**config.mk**
```make
export PLATFORM = ihp-sg13g2
export DESIGN_NAME = parking_exit_gate_flat
export DESIGN_NICKNAME = d
export VERILOG_FILES = /design/src/rtl/parking_exit_gate_if.sv /design/src/rtl/parking_exit_gate.sv /design/src/flat_wrapper.sv
export SDC_FILE = /design/constraint.sdc
export NUM_CORES = 1
export LEC_CHECK = 0
export ABC_AREA = 1
export BUFFER_PORTS_ARGS = -buffer_cell sg13g2_buf_1
export CORE_UTILIZATION = 57
export CTS_CLUSTER_DIAMETER = 120
export DETAILED_ROUTE_END_ITERATION = 10
export GPL_TIMING_DRIVEN = 0
export PLACE_DENSITY = 0.93
export SLEW_MARGIN = 5
export SYNTH_ARGS = -nofsm -noshare
export SYNTH_HDL_FRONTEND = slang
export SYNTH_SLANG_ARGS = --single-unit
```
**constraint.sdc**
```tcl
create_clock -name clock_in -period 1.52 [get_ports clock_in]
set_input_delay 0.076 -clock clock_in [delete_from_list [all_inputs] [get_ports clock_in]]
set_output_delay 0.076 -clock clock_in [all_outputs]
set_load 0.05 [all_outputs]
```
**src/rtl/parking_exit_gate_if.sv**
```systemverilog
// Exit gate signal bundle: sensors, code digits and entry pulse in;
// barrier, LEDs, 7-seg digits and occupancy out.
interface parking_exit_gate_if;
  logic       Exit_Sensor;
  logic       Clear_Sensor;
  logic       car_entered;
  logic       attendant_ack;
  logic [1:0] pay_1;
  logic [1:0] pay_2;
  logic       gate_open;
  logic       G_LED;
  logic       R_LED;
  logic [6:0] HEX_1;
  logic [6:0] HEX_2;
  logic [7:0] occupancy;
  logic       lot_full;

  modport master (
    output Exit_Sensor, Clear_Sensor, car_entered,
    output attendant_ack, pay_1, pay_2,
    input  gate_open, G_LED, R_LED, HEX_1, HEX_2,
    input  occupancy, lot_full
  );

  modport slave (
    input  Exit_Sensor, Clear_Sensor, car_entered,
    input  attendant_ack, pay_1, pay_2,
    output gate_open, G_LED, R_LED, HEX_1, HEX_2,
    output occupancy, lot_full
  );
endinterface

```
**src/rtl/parking_exit_gate.sv**
```systemverilog
// Exit gate controller: occupancy tracking, exit code check, lockout.
// Ports: clock_in, rst_in (async low), bus (parking_exit_gate_if.slave).
module parking_exit_gate #(
  parameter int         CAPACITY     = 20,
  parameter logic [1:0] CODE_1       = 2'b10,
  parameter logic [1:0] CODE_2       = 2'b01,
  parameter int         CHECK_CYCLES = 4,
  parameter int         OPEN_TIMEOUT = 16,
  parameter int         MAX_RETRIES  = 3
) (
  input logic              clock_in,
  input logic              rst_in,
  parking_exit_gate_if.slave bus
);
  typedef enum logic [2:0] {
    S_IDLE   = 3'd0,
    S_CHECK  = 3'd1,
    S_DENIED = 3'd2,
    S_OPEN   = 3'd3,
    S_LOCK   = 3'd4
  } state_t;

  localparam logic [15:0] CHK_LAST  = 16'(CHECK_CYCLES - 1);
  localparam logic [15:0] OPEN_LAST = 16'(OPEN_TIMEOUT - 1);
  localparam logic [7:0]  CAP       = 8'(CAPACITY);
  localparam logic [7:0]  MAXR      = 8'(MAX_RETRIES);

  state_t      r_state, w_next;
  logic [15:0] r_dwell;
  logic [7:0]  r_retry, w_retry_nx;
  logic [7:0]  r_occ, w_occ_nx;
  logic        r_full;
  logic        w_dec, w_inc, w_dn, w_match;

  logic        r_gate, r_g, r_r;
  logic [6:0]  r_h1, r_h2;
  logic        w_gate, w_g, w_r;
  logic [6:0]  w_h1, w_h2;

  assign w_match = (bus.pay_1 == CODE_1) &&
                   (bus.pay_2 == CODE_2);

  always_comb begin
    w_next     = r_state;
    w_retry_nx = r_retry;
    w_dec      = 1'b0;
    case (r_state)
      S_IDLE: begin
        if (bus.Exit_Sensor && r_occ != 8'd0)
          w_next = S_CHECK;
      end
      S_CHECK: begin
        if (!bus.Exit_Sensor) begin
          w_next     = S_IDLE;
          w_retry_nx = '0;
        end else if (r_dwell == CHK_LAST) begin
          if (w_match) begin
            w_next     = S_OPEN;
            w_retry_nx = '0;
          end else begin
            w_retry_nx = r_retry + 8'd1;
            w_next     = (w_retry_nx == MAXR) ?
                         S_LOCK : S_DENIED;
          end
        end
      end
      S_DENIED: begin
        if (!bus.Exit_Sensor) begin
          w_next     = S_IDLE;
          w_retry_nx = '0;
        end else if (r_dwell == CHK_LAST) begin
          w_next = S_CHECK;
        end
      end
      S_OPEN: begin
        // Leaving OPEN on the clear edge bounds it to one decrement.
        if (bus.Clear_Sensor) begin
          w_dec  = 1'b1;
          w_next = (bus.Exit_Sensor && r_occ > 8'd1) ?
                   S_CHECK : S_IDLE;
        end else if (r_dwell == OPEN_LAST) begin
          w_next = S_IDLE;
        end
      end
      S_LOCK: begin
        if (bus.attendant_ack) begin
          w_next     = S_IDLE;
          w_retry_nx = '0;
        end
      end
      default: w_next = S_IDLE;
    endcase
  end

  always_comb begin
    w_gate = 1'b0;
    w_g    = 1'b0;
    w_r    = 1'b0;
    w_h1   = 7'b1111111;
    w_h2   = 7'b1111111;
    case (r_state)
      S_CHECK: begin
        w_r  = 1'b1;
        w_h1 = 7'b0001100;
        w_h2 = 7'b0001000;
      end
      S_DENIED: begin
        w_r  = ~r_r;
        w_h1 = 7'b0000110;
        w_h2 = 7'b0000110;
      end
      S_OPEN: begin
        w_gate = 1'b1;
        w_g    = 1'b1;
        w_h1   = 7'b1000010;
        w_h2   = 7'b1000000;
      end
      S_LOCK: begin
        w_r  = ~r_r;
        w_h1 = 7'b1000111;
        w_h2 = 7'b1000000;
      end
      default: ;
    endcase
  end

  assign w_inc = bus.car_entered && (r_occ != CAP);
  assign w_dn  = w_dec && (r_occ != 8'd0);

  // A coincident entry and exit cancel, even at capacity.
  always_comb begin
    w_occ_nx = r_occ;
    if (!(bus.car_entered && w_dec)) begin
      if (w_inc)
        w_occ_nx = r_occ + 8'd1;
      else if (w_dn)
        w_occ_nx = r_occ - 8'd1;
    end
  end

  always_ff @(posedge clock_in or negedge rst_in) begin
    if (!rst_in) begin
      r_state <= S_IDLE;
      r_dwell <= '0;
      r_retry <= '0;
      r_occ   <= '0;
      r_full  <= 1'b0;
      r_gate  <= 1'b0;
      r_g     <= 1'b0;
      r_r     <= 1'b0;
      r_h1    <= 7'b1111111;
      r_h2    <= 7'b1111111;
    end else begin
      r_state <= w_next;
      r_dwell <= (w_next != r_state) ? 16'd0 :
                 r_dwell + 16'd1;
      r_retry <= w_retry_nx;
      r_occ   <= w_occ_nx;
      r_full  <= (w_occ_nx == CAP);
      r_gate  <= w_gate;
      r_g     <= w_g;
      r_r     <= w_r;
      r_h1    <= w_h1;
      r_h2    <= w_h2;
    end
  end

  assign bus.gate_open = r_gate;
  assign bus.G_LED     = r_g;
  assign bus.R_LED     = r_r;
  assign bus.HEX_1     = r_h1;
  assign bus.HEX_2     = r_h2;
  assign bus.occupancy = r_occ;
  assign bus.lot_full  = r_full;
endmodule

```
**src/flat_wrapper.sv**
```systemverilog
// flat-port wrapper written by rule: the top's interface ports become plain ports
module parking_exit_gate_flat 
#(
  parameter int         CAPACITY     = 20,
  parameter logic [1:0] CODE_1       = 2'b10,
  parameter logic [1:0] CODE_2       = 2'b01,
  parameter int         CHECK_CYCLES = 4,
  parameter int         OPEN_TIMEOUT = 16,
  parameter int         MAX_RETRIES  = 3
)
  (clock_in, rst_in, bus_Exit_Sensor, bus_Clear_Sensor, bus_car_entered, bus_attendant_ack, bus_pay_1, bus_pay_2, bus_gate_open, bus_G_LED, bus_R_LED, bus_HEX_1, bus_HEX_2, bus_occupancy, bus_lot_full);
  parking_exit_gate_if bus_i ();
  input logic clock_in;
  input logic rst_in;
  input wire logic [$bits(bus_i.Exit_Sensor)-1:0] bus_Exit_Sensor;
  input wire logic [$bits(bus_i.Clear_Sensor)-1:0] bus_Clear_Sensor;
  input wire logic [$bits(bus_i.car_entered)-1:0] bus_car_entered;
  input wire logic [$bits(bus_i.attendant_ack)-1:0] bus_attendant_ack;
  input wire logic [$bits(bus_i.pay_1)-1:0] bus_pay_1;
  input wire logic [$bits(bus_i.pay_2)-1:0] bus_pay_2;
  output wire logic [$bits(bus_i.gate_open)-1:0] bus_gate_open;
  output wire logic [$bits(bus_i.G_LED)-1:0] bus_G_LED;
  output wire logic [$bits(bus_i.R_LED)-1:0] bus_R_LED;
  output wire logic [$bits(bus_i.HEX_1)-1:0] bus_HEX_1;
  output wire logic [$bits(bus_i.HEX_2)-1:0] bus_HEX_2;
  output wire logic [$bits(bus_i.occupancy)-1:0] bus_occupancy;
  output wire logic [$bits(bus_i.lot_full)-1:0] bus_lot_full;
  assign bus_i.Exit_Sensor = bus_Exit_Sensor;
  assign bus_i.Clear_Sensor = bus_Clear_Sensor;
  assign bus_i.car_entered = bus_car_entered;
  assign bus_i.attendant_ack = bus_attendant_ack;
  assign bus_i.pay_1 = bus_pay_1;
  assign bus_i.pay_2 = bus_pay_2;
  assign bus_gate_open = bus_i.gate_open;
  assign bus_G_LED = bus_i.G_LED;
  assign bus_R_LED = bus_i.R_LED;
  assign bus_HEX_1 = bus_i.HEX_1;
  assign bus_HEX_2 = bus_i.HEX_2;
  assign bus_occupancy = bus_i.occupancy;
  assign bus_lot_full = bus_i.lot_full;
  parking_exit_gate #(.CAPACITY(CAPACITY), .CODE_1(CODE_1), .CODE_2(CODE_2), .CHECK_CYCLES(CHECK_CYCLES), .OPEN_TIMEOUT(OPEN_TIMEOUT), .MAX_RETRIES(MAX_RETRIES)) u_core (.clock_in(clock_in), .rst_in(rst_in), .bus(bus_i));
endmodule
```
==> flow_summary.ini, run 1 <==
[status]
status = finished with violations
violations = negative setup slack

[floorplanning]
dieArea_mm2 = 0.0151
taps = 0
fp.dieH_um = 123
start_util_pct = 60.3
rows = 22
die_w_um = 123
core_area_mm2 = 0.00726
io_pins = 36

[cts]
tritoncts = built
cts-htree-levels = 3
cts_num_sinks = 45
numCtsBuffers = 9
clockBufferDepth = 2
path_clk_slew_ps = 50
cts_hold_buf = 0
clk_latency_ps = 230
clockRootBuffer = buf_4

[pwr]
p_clk_share_pct = 10.7
seqPwrFrac_pct = 48.4
switching_power_w = 0.00162
p_per_area_mw_per_mm2 = 785
swShare_pct = 36.5
power.leakage_nw = 143
combPwrFrac_pct = 40.9
intPower_w = 0.00282
ir_worst_vdd_v = 0.00536

[placement]
io_buffers = 35
gp_congestion = 0.500
dp_hpwl_um = 5700
place_ws_ps = -278
dp.cells = 355

[sta]
finalCritPeriodShare_pct = 112
setup_viol = 17
max_slew.worst_pin.slew_ps = 316
fin_ws_ps = -187
hold_ws_ps = 141
slew_viol_final = 0
min_period_ps = 1710
drv_fanout = 0
max-slew-margin-rel_pct = 87.4
rsz0062_at_grt = yes
fmax_mhz = 586
hold_viol_final = 0
fin_skew_ps = 4.20
finalSetupTns_ps = -2520

[logic_synthesis]
ys_types = 25
post_synth_main_area_contributors = dfrbpq_1 50%, nand2_1 9.9%, nor2_1 7.9%, inv_1 6.2%, xnor2_1 4.0%
avgSynthCellArea_um2 = 14.0
synthFlopType = dfrbpq_1
ys_seq_area_share_pct = 50.3
synth.largest_area_cell = dfrbpq_1
synth_top_area_share_pct = 50.3
ys_warn_count = 1
synth_seq_cells = 45
synthCells = 313
synth_area_mm2 = 0.00438
syn_nets = 323

[critical_path]
path_max_fanout = 8
crit_path_end_kind = flip-flop
start_kind = flip-flop
cp.required_ps = 1620
worstSetupPathType = flip-flop to flip-flop
cp.arrival_ps = 1810

[route]
ant_nets = 0
routedWlPerCell_um = 23.1
drt_iter0_drc = 185
drc = 0
drt_wl_total_um = 10100
viasPerCell = 6.06
dr.pass1.iters = 5
vias = 2638

[grt]
antenna_found_initial = 0
track_usage_pct = 8.12
grt_max_degree = 9
grt_first_pass_wirelength_um = 14100
grt_pass1_vias = 2320
grt-ovfl-total = 0

[cells_and_area]
drive_gt1_share_pct = 23.2
final_cell_mix = 104 x buf_1, 49 x inv_1, 39 x nand2_1
nNetsFinal = 444
n_antenna_cell = 0
final_cells = 435
final_common_cell = buf_1
area_growth_pct = 29.1

[flow_run]
maxCapViolCount = 0

[min_path]
holdCritPathClass = input pin to flip-flop
[layer usage]
metal / wire length [um] / vias to the layer above / GRT usage, % / share of wire (%)
Metal5: 41 / - / 0 / 0.41
Metal4: 1000 / 7 / 0.553 / 9.9
Metal3: 3710 / 173 / 10.6 / 37
Metal2: 5310 / 1205 / 23.0 / 53
Metal1: - / 1253 / - / -
[Yosys cell counts (2+ instances only)]
cell,count
inv_1,50
and2_1,3
nor2b_1,4
buf_1,8
nand2_2,2
xor2_1,2
nor2_1,48
dfrbpq_1,45
nor3_2,4
nand2_1,60
nand3_1,19
xnor2_1,12
nand4_1,3
nand2b_1,3
nor3_1,15
a21oi_1,16
o21ai_1,11
[cell families (layout without fill, tap and decap cells)]
kind of cell | count (synthesis) | in the layout | share of synthesized area, %
flip-flops | 45 | 45 | 50.3
AO/OA/AOI/OAI | 29 | 29 | 6.13
XOR/XNOR | 14 | 14 | 4.64
AND/OR/NAND/NOR | 165 | 165 | 30.9
buffers and inverters | 60 | 182 | 8.07
[critical path, cell delays in order (launching register included)]
cell and delay, ps:
dfrbpq_2 210, nand2_2 80, nor3_2 130, nand3_1 110, buf_2 120, buf_2 90, buf_2 80, nand2_2 40
nand2_2 60, nand2_2 40, nand3_1 110, nand2_2 70, nand3_1 90, buf_2 120, buf_8 80, buf_16 70
nor3_2 70
[worst paths after layout]
kind,startpoint,to,slack [ps],cells after the start
worst max-delay path,u_core.r_dwell[0],u_core.r_dwell[13],-190,16
worst min-delay path,bus_attendant_ack,u_core.r_state[2],140,4
worst max register to register,u_core.r_dwell[0],u_core.r_dwell[13],-190,16
worst min register to register,u_core.r_dwell[0],u_core.r_dwell[0],280,1
max in group asynchronous,rst_in,u_core.r_dwell[14],880,3
min in group asynchronous,rst_in,u_core.r_retry[0],320,2
[sequential cells by signal, indices dropped and copies added (netlist names)]
register,cells
u_core.bus.HEX_2,1
u_core.bus.occupancy,8
u_core.bus.gate_open,1
u_core.bus.R_LED,1
u_core.r_state,3
u_core.bus.lot_full,1
u_core.bus.HEX_1,6
u_core.r_retry,8
u_core.r_dwell,16
[power by group through the flow]
stage          clock network, W  registers, W  logic (W)
2_1_floorplan                 0       0.00230   0.000872
3_3_place_gp                  0       0.00214    0.00133
3_5_place_dp                  0       0.00215    0.00139
4_1_cts                0.000483       0.00212    0.00159
5_1_grt                0.000529       0.00216    0.00195
6_report               0.000475       0.00215    0.00182
[per-stage QoR]
step           utilization (%)  power, W  area (um^2)
6_report                  77.9   0.00444         5660
5_1_grt                   77.9   0.00464         5660
4_1_cts                   72.5   0.00420         5270
3_5_place_dp              64.5   0.00353         4690
3_3_place_gp              63.8   0.00347         4640
2_1_floorplan                -   0.00317         4380
[timing repair]
| action | in CTS | in global routing |
|---|---|---|
| gates resized for setup | 31 | 52 |
| setup buffers | 42 | 35 |
| pin swaps | 17 | 30 |
| setup endpoints to repair | 21 | 25 |
[layout make-up]
cell class | count | area [um^2]
Buffer | 10 | 90.7
Timing Repair Buffer | 110 | 865
Clock buffer | 9 | 131
Multi-Input combinational cell | 208 | 2040
Clock inverter | 3 | 16.3
Sequential cell | 45 | 2230
Fill cell | 271 | 1610
Inverter | 50 | 283
No activity file was read; power rests on OpenSTA's default activity.
==> run 2: changes to the inputs <==
- SKIP_CTS_REPAIR_TIMING: not set -> 1
==> flow_summary.ini, run 2 (synthesis results as in run 1) <==
[status]
status = finished with violations
violations = negative setup slack

[floorplanning]
rows = 22
io_pins = 36
taps = 0
fp.dieH_um = 123
start_util_pct = 60.3
die_w_um = 123
core_area_mm2 = 0.00726
dieArea_mm2 = 0.0151

[sta]
drv_fanout = 0
hold_viol_final = 0
setup_viol = 16
rsz0062_at_grt = yes
max_slew.worst_pin.slew_ps = 303
min_period_ps = 1710
fin_skew_ps = 4.21
finalSetupTns_ps = -2490
fmax_mhz = 586
fin_ws_ps = -186
slew_viol_final = 0
max-slew-margin-rel_pct = 87.9
finalCritPeriodShare_pct = 112

[pwr]
switching_power_w = 0.00154
power.leakage_nw = 152
seqPwrFrac_pct = 49.7
ir_worst_vdd_v = 0.00638
p_clk_share_pct = 11.1
combPwrFrac_pct = 39.3
p_per_area_mw_per_mm2 = 799
swShare_pct = 35.7
intPower_w = 0.00278

[grt]
grt_pass1_vias = 2016
grt_first_pass_wirelength_um = 11700
grt_max_degree = 9
track_usage_pct = 6.63
grt-ovfl-total = 0
antenna_found_initial = 0

[cts]
path_clk_slew_ps = 50
cts_num_sinks = 45
cts-htree-levels = 3
tritoncts = built
clockBufferDepth = 2
clockRootBuffer = buf_4
clk_latency_ps = 230
numCtsBuffers = 9

[critical_path]
cp.required_ps = 1630
cp.arrival_ps = 1810
path_max_fanout = 8
worstSetupPathType = flip-flop to flip-flop
slowest_delay_ps = 200
crit_chain = nand3_1, nor2_2, nand3_1, buf_1, xnor2_1, nor2_2, nand3_1, nand3_1, nand3_1, buf_2, buf_8, buf_16, nor3_2
slowest_stage = dfrbpq_2
crit_buf_inv = 4
crit_family = simple AND/OR/NAND/NOR gates
crit_path_end_kind = flip-flop
start_kind = flip-flop
cp_common_cell = nand3_1

[placement]
gp_congestion = 0.500
place_ws_ps = -278
placed_area_mm2 = 0.00469
dp_hpwl_um = 5700
io_buffers = 35

[route]
viasPerCell = 5.95
vias = 2464
drc = 0
routedWlPerCell_um = 21.6
drt_wl_total_um = 8940
dr.pass1.iters = 4
ant_nets = 0
drt_iter0_drc = 146

[cells_and_area]
n_antenna_cell = 0
num-fill-cells = 297
final_design_area_no_fill_mm2 = 0.00541
top_register = u_core.r_dwell
final_cell_mix = 91 x buf_1, 51 x nand2_1, 50 x inv_1
area_growth_pct = 23.3
largest_reg_flops = 16
nNetsFinal = 423
drive_gt1_share_pct = 15.9
final_common_cell = buf_1
utilization_pct = 74.4

[min_path]
holdCritPathClass = input pin to flip-flop

[flow_run]
maxCapViolCount = 0
-- run 2: cell count changes in the layout (fill, tap and decap cells not counted), sizes merged --
cell | before | now
buf | 129 | 108
-- run 2: layout make-up --
type	instances	area [um^2]	area share (%)
multi-input combinational	208	1960	36.3
sequential	45	2220	41.1
clock buffer	9	131	2.42
timing repair buffer	89	704	13.0
buffer	10	90.7	1.68
inverter	50	278	5.14
clock inverter	3	16.3	0.302
-- run 2: path summary, 6_finish.rpt --
kind                                   start           endpoint  slack [ps]  cells after the start
min reg2reg                 u_core.bus.R_LED   u_core.bus.R_LED         280                      1
max in group asynchronous             rst_in  u_core.r_dwell[4]         900                      3
min in group asynchronous             rst_in  u_core.r_retry[0]         310                      2
max reg2reg                u_core.r_retry[0]  u_core.r_dwell[8]        -190                     13
max                        u_core.r_retry[0]  u_core.r_dwell[8]        -190                     13
min                        bus_attendant_ack  u_core.r_state[2]         120                      4
-- run 2: worst reg2reg max path, delay by kind of cell (launching register included) --
kind	cells	stage delay [ps]
simple gates	8	860
buf+inv	4	390
flops	1	200
xor+xnor	1	120
-- run 2: routing by layer --
layer	up-vias	track usage, %	wire length (um)
Metal5	-	0	37
Metal4	6	0.123	713
Metal3	155	9.39	3190
Metal2	1089	18.2	5000
Metal1	1214	-	-
-- run 2: power by group through the flow --
stage               registers [W]  logic [W]  clock network [W]
floorplan                 0.00230   0.000872                  0
global placement          0.00214    0.00133                  0
detailed placement        0.00215    0.00139                  0
CTS                       0.00213    0.00139           0.000483
global route              0.00216    0.00183           0.000527
finish                    0.00215    0.00170           0.000479
-- run 2: metrics by stage --
step	total power, W	cells	hold WS (ps)
after floorplan	0.00317	313	173
after global placement	0.00347	348	261
after detailed placement	0.00353	355	271
after CTS	0.00400	367	103
after global routing	0.00452	414	158
final	0.00432	414	124
==> run 3: changes to the inputs <==
- ABC_AREA: 1 -> not set
- CORE_UTILIZATION: 57 -> 58
- PLACE_DENSITY: 0.93 -> 0.94
==> flow_summary.ini, run 3 <==
[grt]
grt_pass1_vias = 2167
track_usage_pct = 7.47
grt_first_pass_wirelength_um = 13400
grt-ovfl-total = 0
antenna_found_initial = 0
grt_max_degree = 9

[pwr]
finalPower_w = 0.00421
intPower_w = 0.00270
power.leakage_nw = 178
swShare_pct = 35.8
combPwrFrac_pct = 38.2
switching_power_w = 0.00151
seqPwrFrac_pct = 50.4
p_per_area_mw_per_mm2 = 772
ir_worst_vdd_v = 0.00677
p_clk_share_pct = 11.4

[critical_path]
path_max_fanout = 8
crit_family = simple AND/OR/NAND/NOR gates
slowest_delay_ps = 240
crit_path_end_kind = flip-flop
reg2reg_depth = 9
crit_buf_inv = 3
cp.arrival_ps = 1570
start_kind = flip-flop
crit_cells = 9
crit_chain = or4_1, nand3b_1, buf_4, nor3_2, o21ai_1, a21oi_2, buf_8, buf_4, nor3_2
cp.required_ps = 1630
worstSetupPathType = flip-flop to flip-flop
slowest_stage = or4_1

[sta]
max-slew-margin-rel_pct = 86.6
hold_ws_ps = 104
drv_fanout = 0
hold_viol_final = 0
max_slew.worst_pin.slew_ps = 337
fin_skew_ps = 7.77
slew_viol_final = 0
finalCritPeriodShare_pct = 96.3
min_period_ps = 1460
fmax_mhz = 683
setup_viol = 0
finalSetupTns_ps = 0

[cts]
tritoncts = built
cts_num_sinks = 45
clockBufferDepth = 2
cts-htree-levels = 3
clk_latency_ps = 220
clockRootBuffer = buf_4
numCtsBuffers = 9
path_clk_slew_ps = 50

[route]
routed.top_layer = Metal4
wl_metal4_um = 500
ant_nets = 0
dr.pass1.iters = 4
vias = 2342
viasPerCell = 6.38
drt_wl_total_um = 9000
drc = 0
drt_iter0_drc = 195
routedWlPerCell_um = 24.5
routed-wl-metal3_um = 3410
wl_metal2_um = 5080

[cells_and_area]
top_register = u_core.r_dwell
area_growth_pct = 16.0
num-fill-cells = 346
final_cell_mix = 70 x buf_1, 39 x dfrbpq_1, 28 x o21ai_1
drive_gt1_share_pct = 16.9
final_common_cell = buf_1
n_antenna_cell = 0
nNetsFinal = 376
largest_reg_flops = 16

[floorplanning]
taps = 0
rows = 23
core_area_mm2 = 0.00776
dieArea_mm2 = 0.0156
fp.dieH_um = 125
io_pins = 36
start_util_pct = 60.5
die_w_um = 125

[logic_synthesis]
ys_warn_count = 1
synthFlopType = dfrbpq_1
synth.largest_area_cell = dfrbpq_1
post_synth_main_area_contributors = dfrbpq_1 47%, o21ai_1 5.4%, nor3_2 3.8%, xnor2_1 3.7%, nor3_1 3.1%
syn_nets = 297
synthCells = 287
synth_top_area_share_pct = 46.9
synth_area_mm2 = 0.00470
ys_types = 35
yosysMostFrequentCell = dfrbpq_1
ys_seq_area_share_pct = 46.9
synth_common_cells = 45 x dfrbpq_1, 28 x o21ai_1, 18 x inv_1
synth_seq_cells = 45
avgSynthCellArea_um2 = 16.4

[min_path]
holdCritPathClass = input pin to flip-flop
holdPathStages = 3

[placement]
io_buffers = 35
dp_hpwl_um = 6380
gp_congestion = 0.462

[flow_run]
maxCapViolCount = 0

[status]
status = finished, final reports clean
## run 3: cell count changes after synthesis, sizes merged, moves of 6 or more
cell,before,now
nand2,62,17
inv,50,18
nor2,48,18
o21ai,11,28
nand3,19,7
nand3b,0,10
buf,10,19
nor3,19,27
xor2,2,10
nor4,1,8
a22oi,1,7
## run 3: final timing paths
check	endpoint	slack [ps]	from
hold / removal	u_core.r_state[2]	100	bus_Exit_Sensor
hold reg to reg	u_core.r_dwell[0]	300	u_core.r_dwell[0]
max in group asynchronous	u_core.bus.HEX_1[0]	920	rst_in
min in group asynchronous	u_core.r_retry[3]	280	rst_in
setup / recovery	u_core.r_dwell[11]	60	u_core.r_dwell[13]
setup reg to reg	u_core.r_dwell[11]	60	u_core.r_dwell[13]
## run 3: cell type report
| class | instances | area (um^2) | share of cell area [%] |
|---|---|---|---|
| clock inverters | 3 | 16.3 | 0.300 |
| clock buffers | 9 | 131 | 2.40 |
| flip-flops and latches | 45 | 2220 | 40.6 |
| plain buffers | 19 | 209 | 3.83 |
| repair buffers | 68 | 519 | 9.52 |
| multi-input cells | 205 | 2260 | 41.5 |
| inverters | 18 | 99.8 | 1.83 |
## run 3: worst min-delay path, delay by kind of cell
family / cells / cell delay [ps]
compound gates: 1 / 60
buf+inv: 1 / 100
simple gates: 1 / 60
## run 3: power groups by stage
stage | sequential [W] | clock (W) | combinational [W]
after global routing | 0.00214 | 0.000536 | 0.00173
after detailed placement | 0.00212 | 0 | 0.00146
after CTS | 0.00210 | 0.000489 | 0.00146
final | 0.00212 | 0.000479 | 0.00161
after floorplan | 0.00226 | 0 | 0.000935
after global placement | 0.00213 | 0 | 0.00136
## run 3: cell families after synthesis
logic type	count (synthesis)	share of synthesized area [%]
flops	45	46.9
buf+inv	37	6.53
xor+xnor	22	6.80
compound gates	53	11.0
simple gates	128	28.0
mux	2	0.772
## run 3: stage by stage
step           instances  util (%)  setup WS, ps  cell area, um^2
2_1_floorplan        287         -           211             4700
3_3_place_gp         322      63.8           140             4950
3_5_place_dp         337      65.2          -198             5060
4_1_cts              349      67.1          -208             5210
5_1_grt              367      70.2         -65.2             5450
6_report             367      70.2          56.8             5450
## run 3: layer usage
metal / up-vias / global-route usage (%)
Metal1: 1194 / -
Metal2: 1054 / 21.2
Metal3: 94 / 10.2
Metal4: 0 / 0
Metal5: - / 0
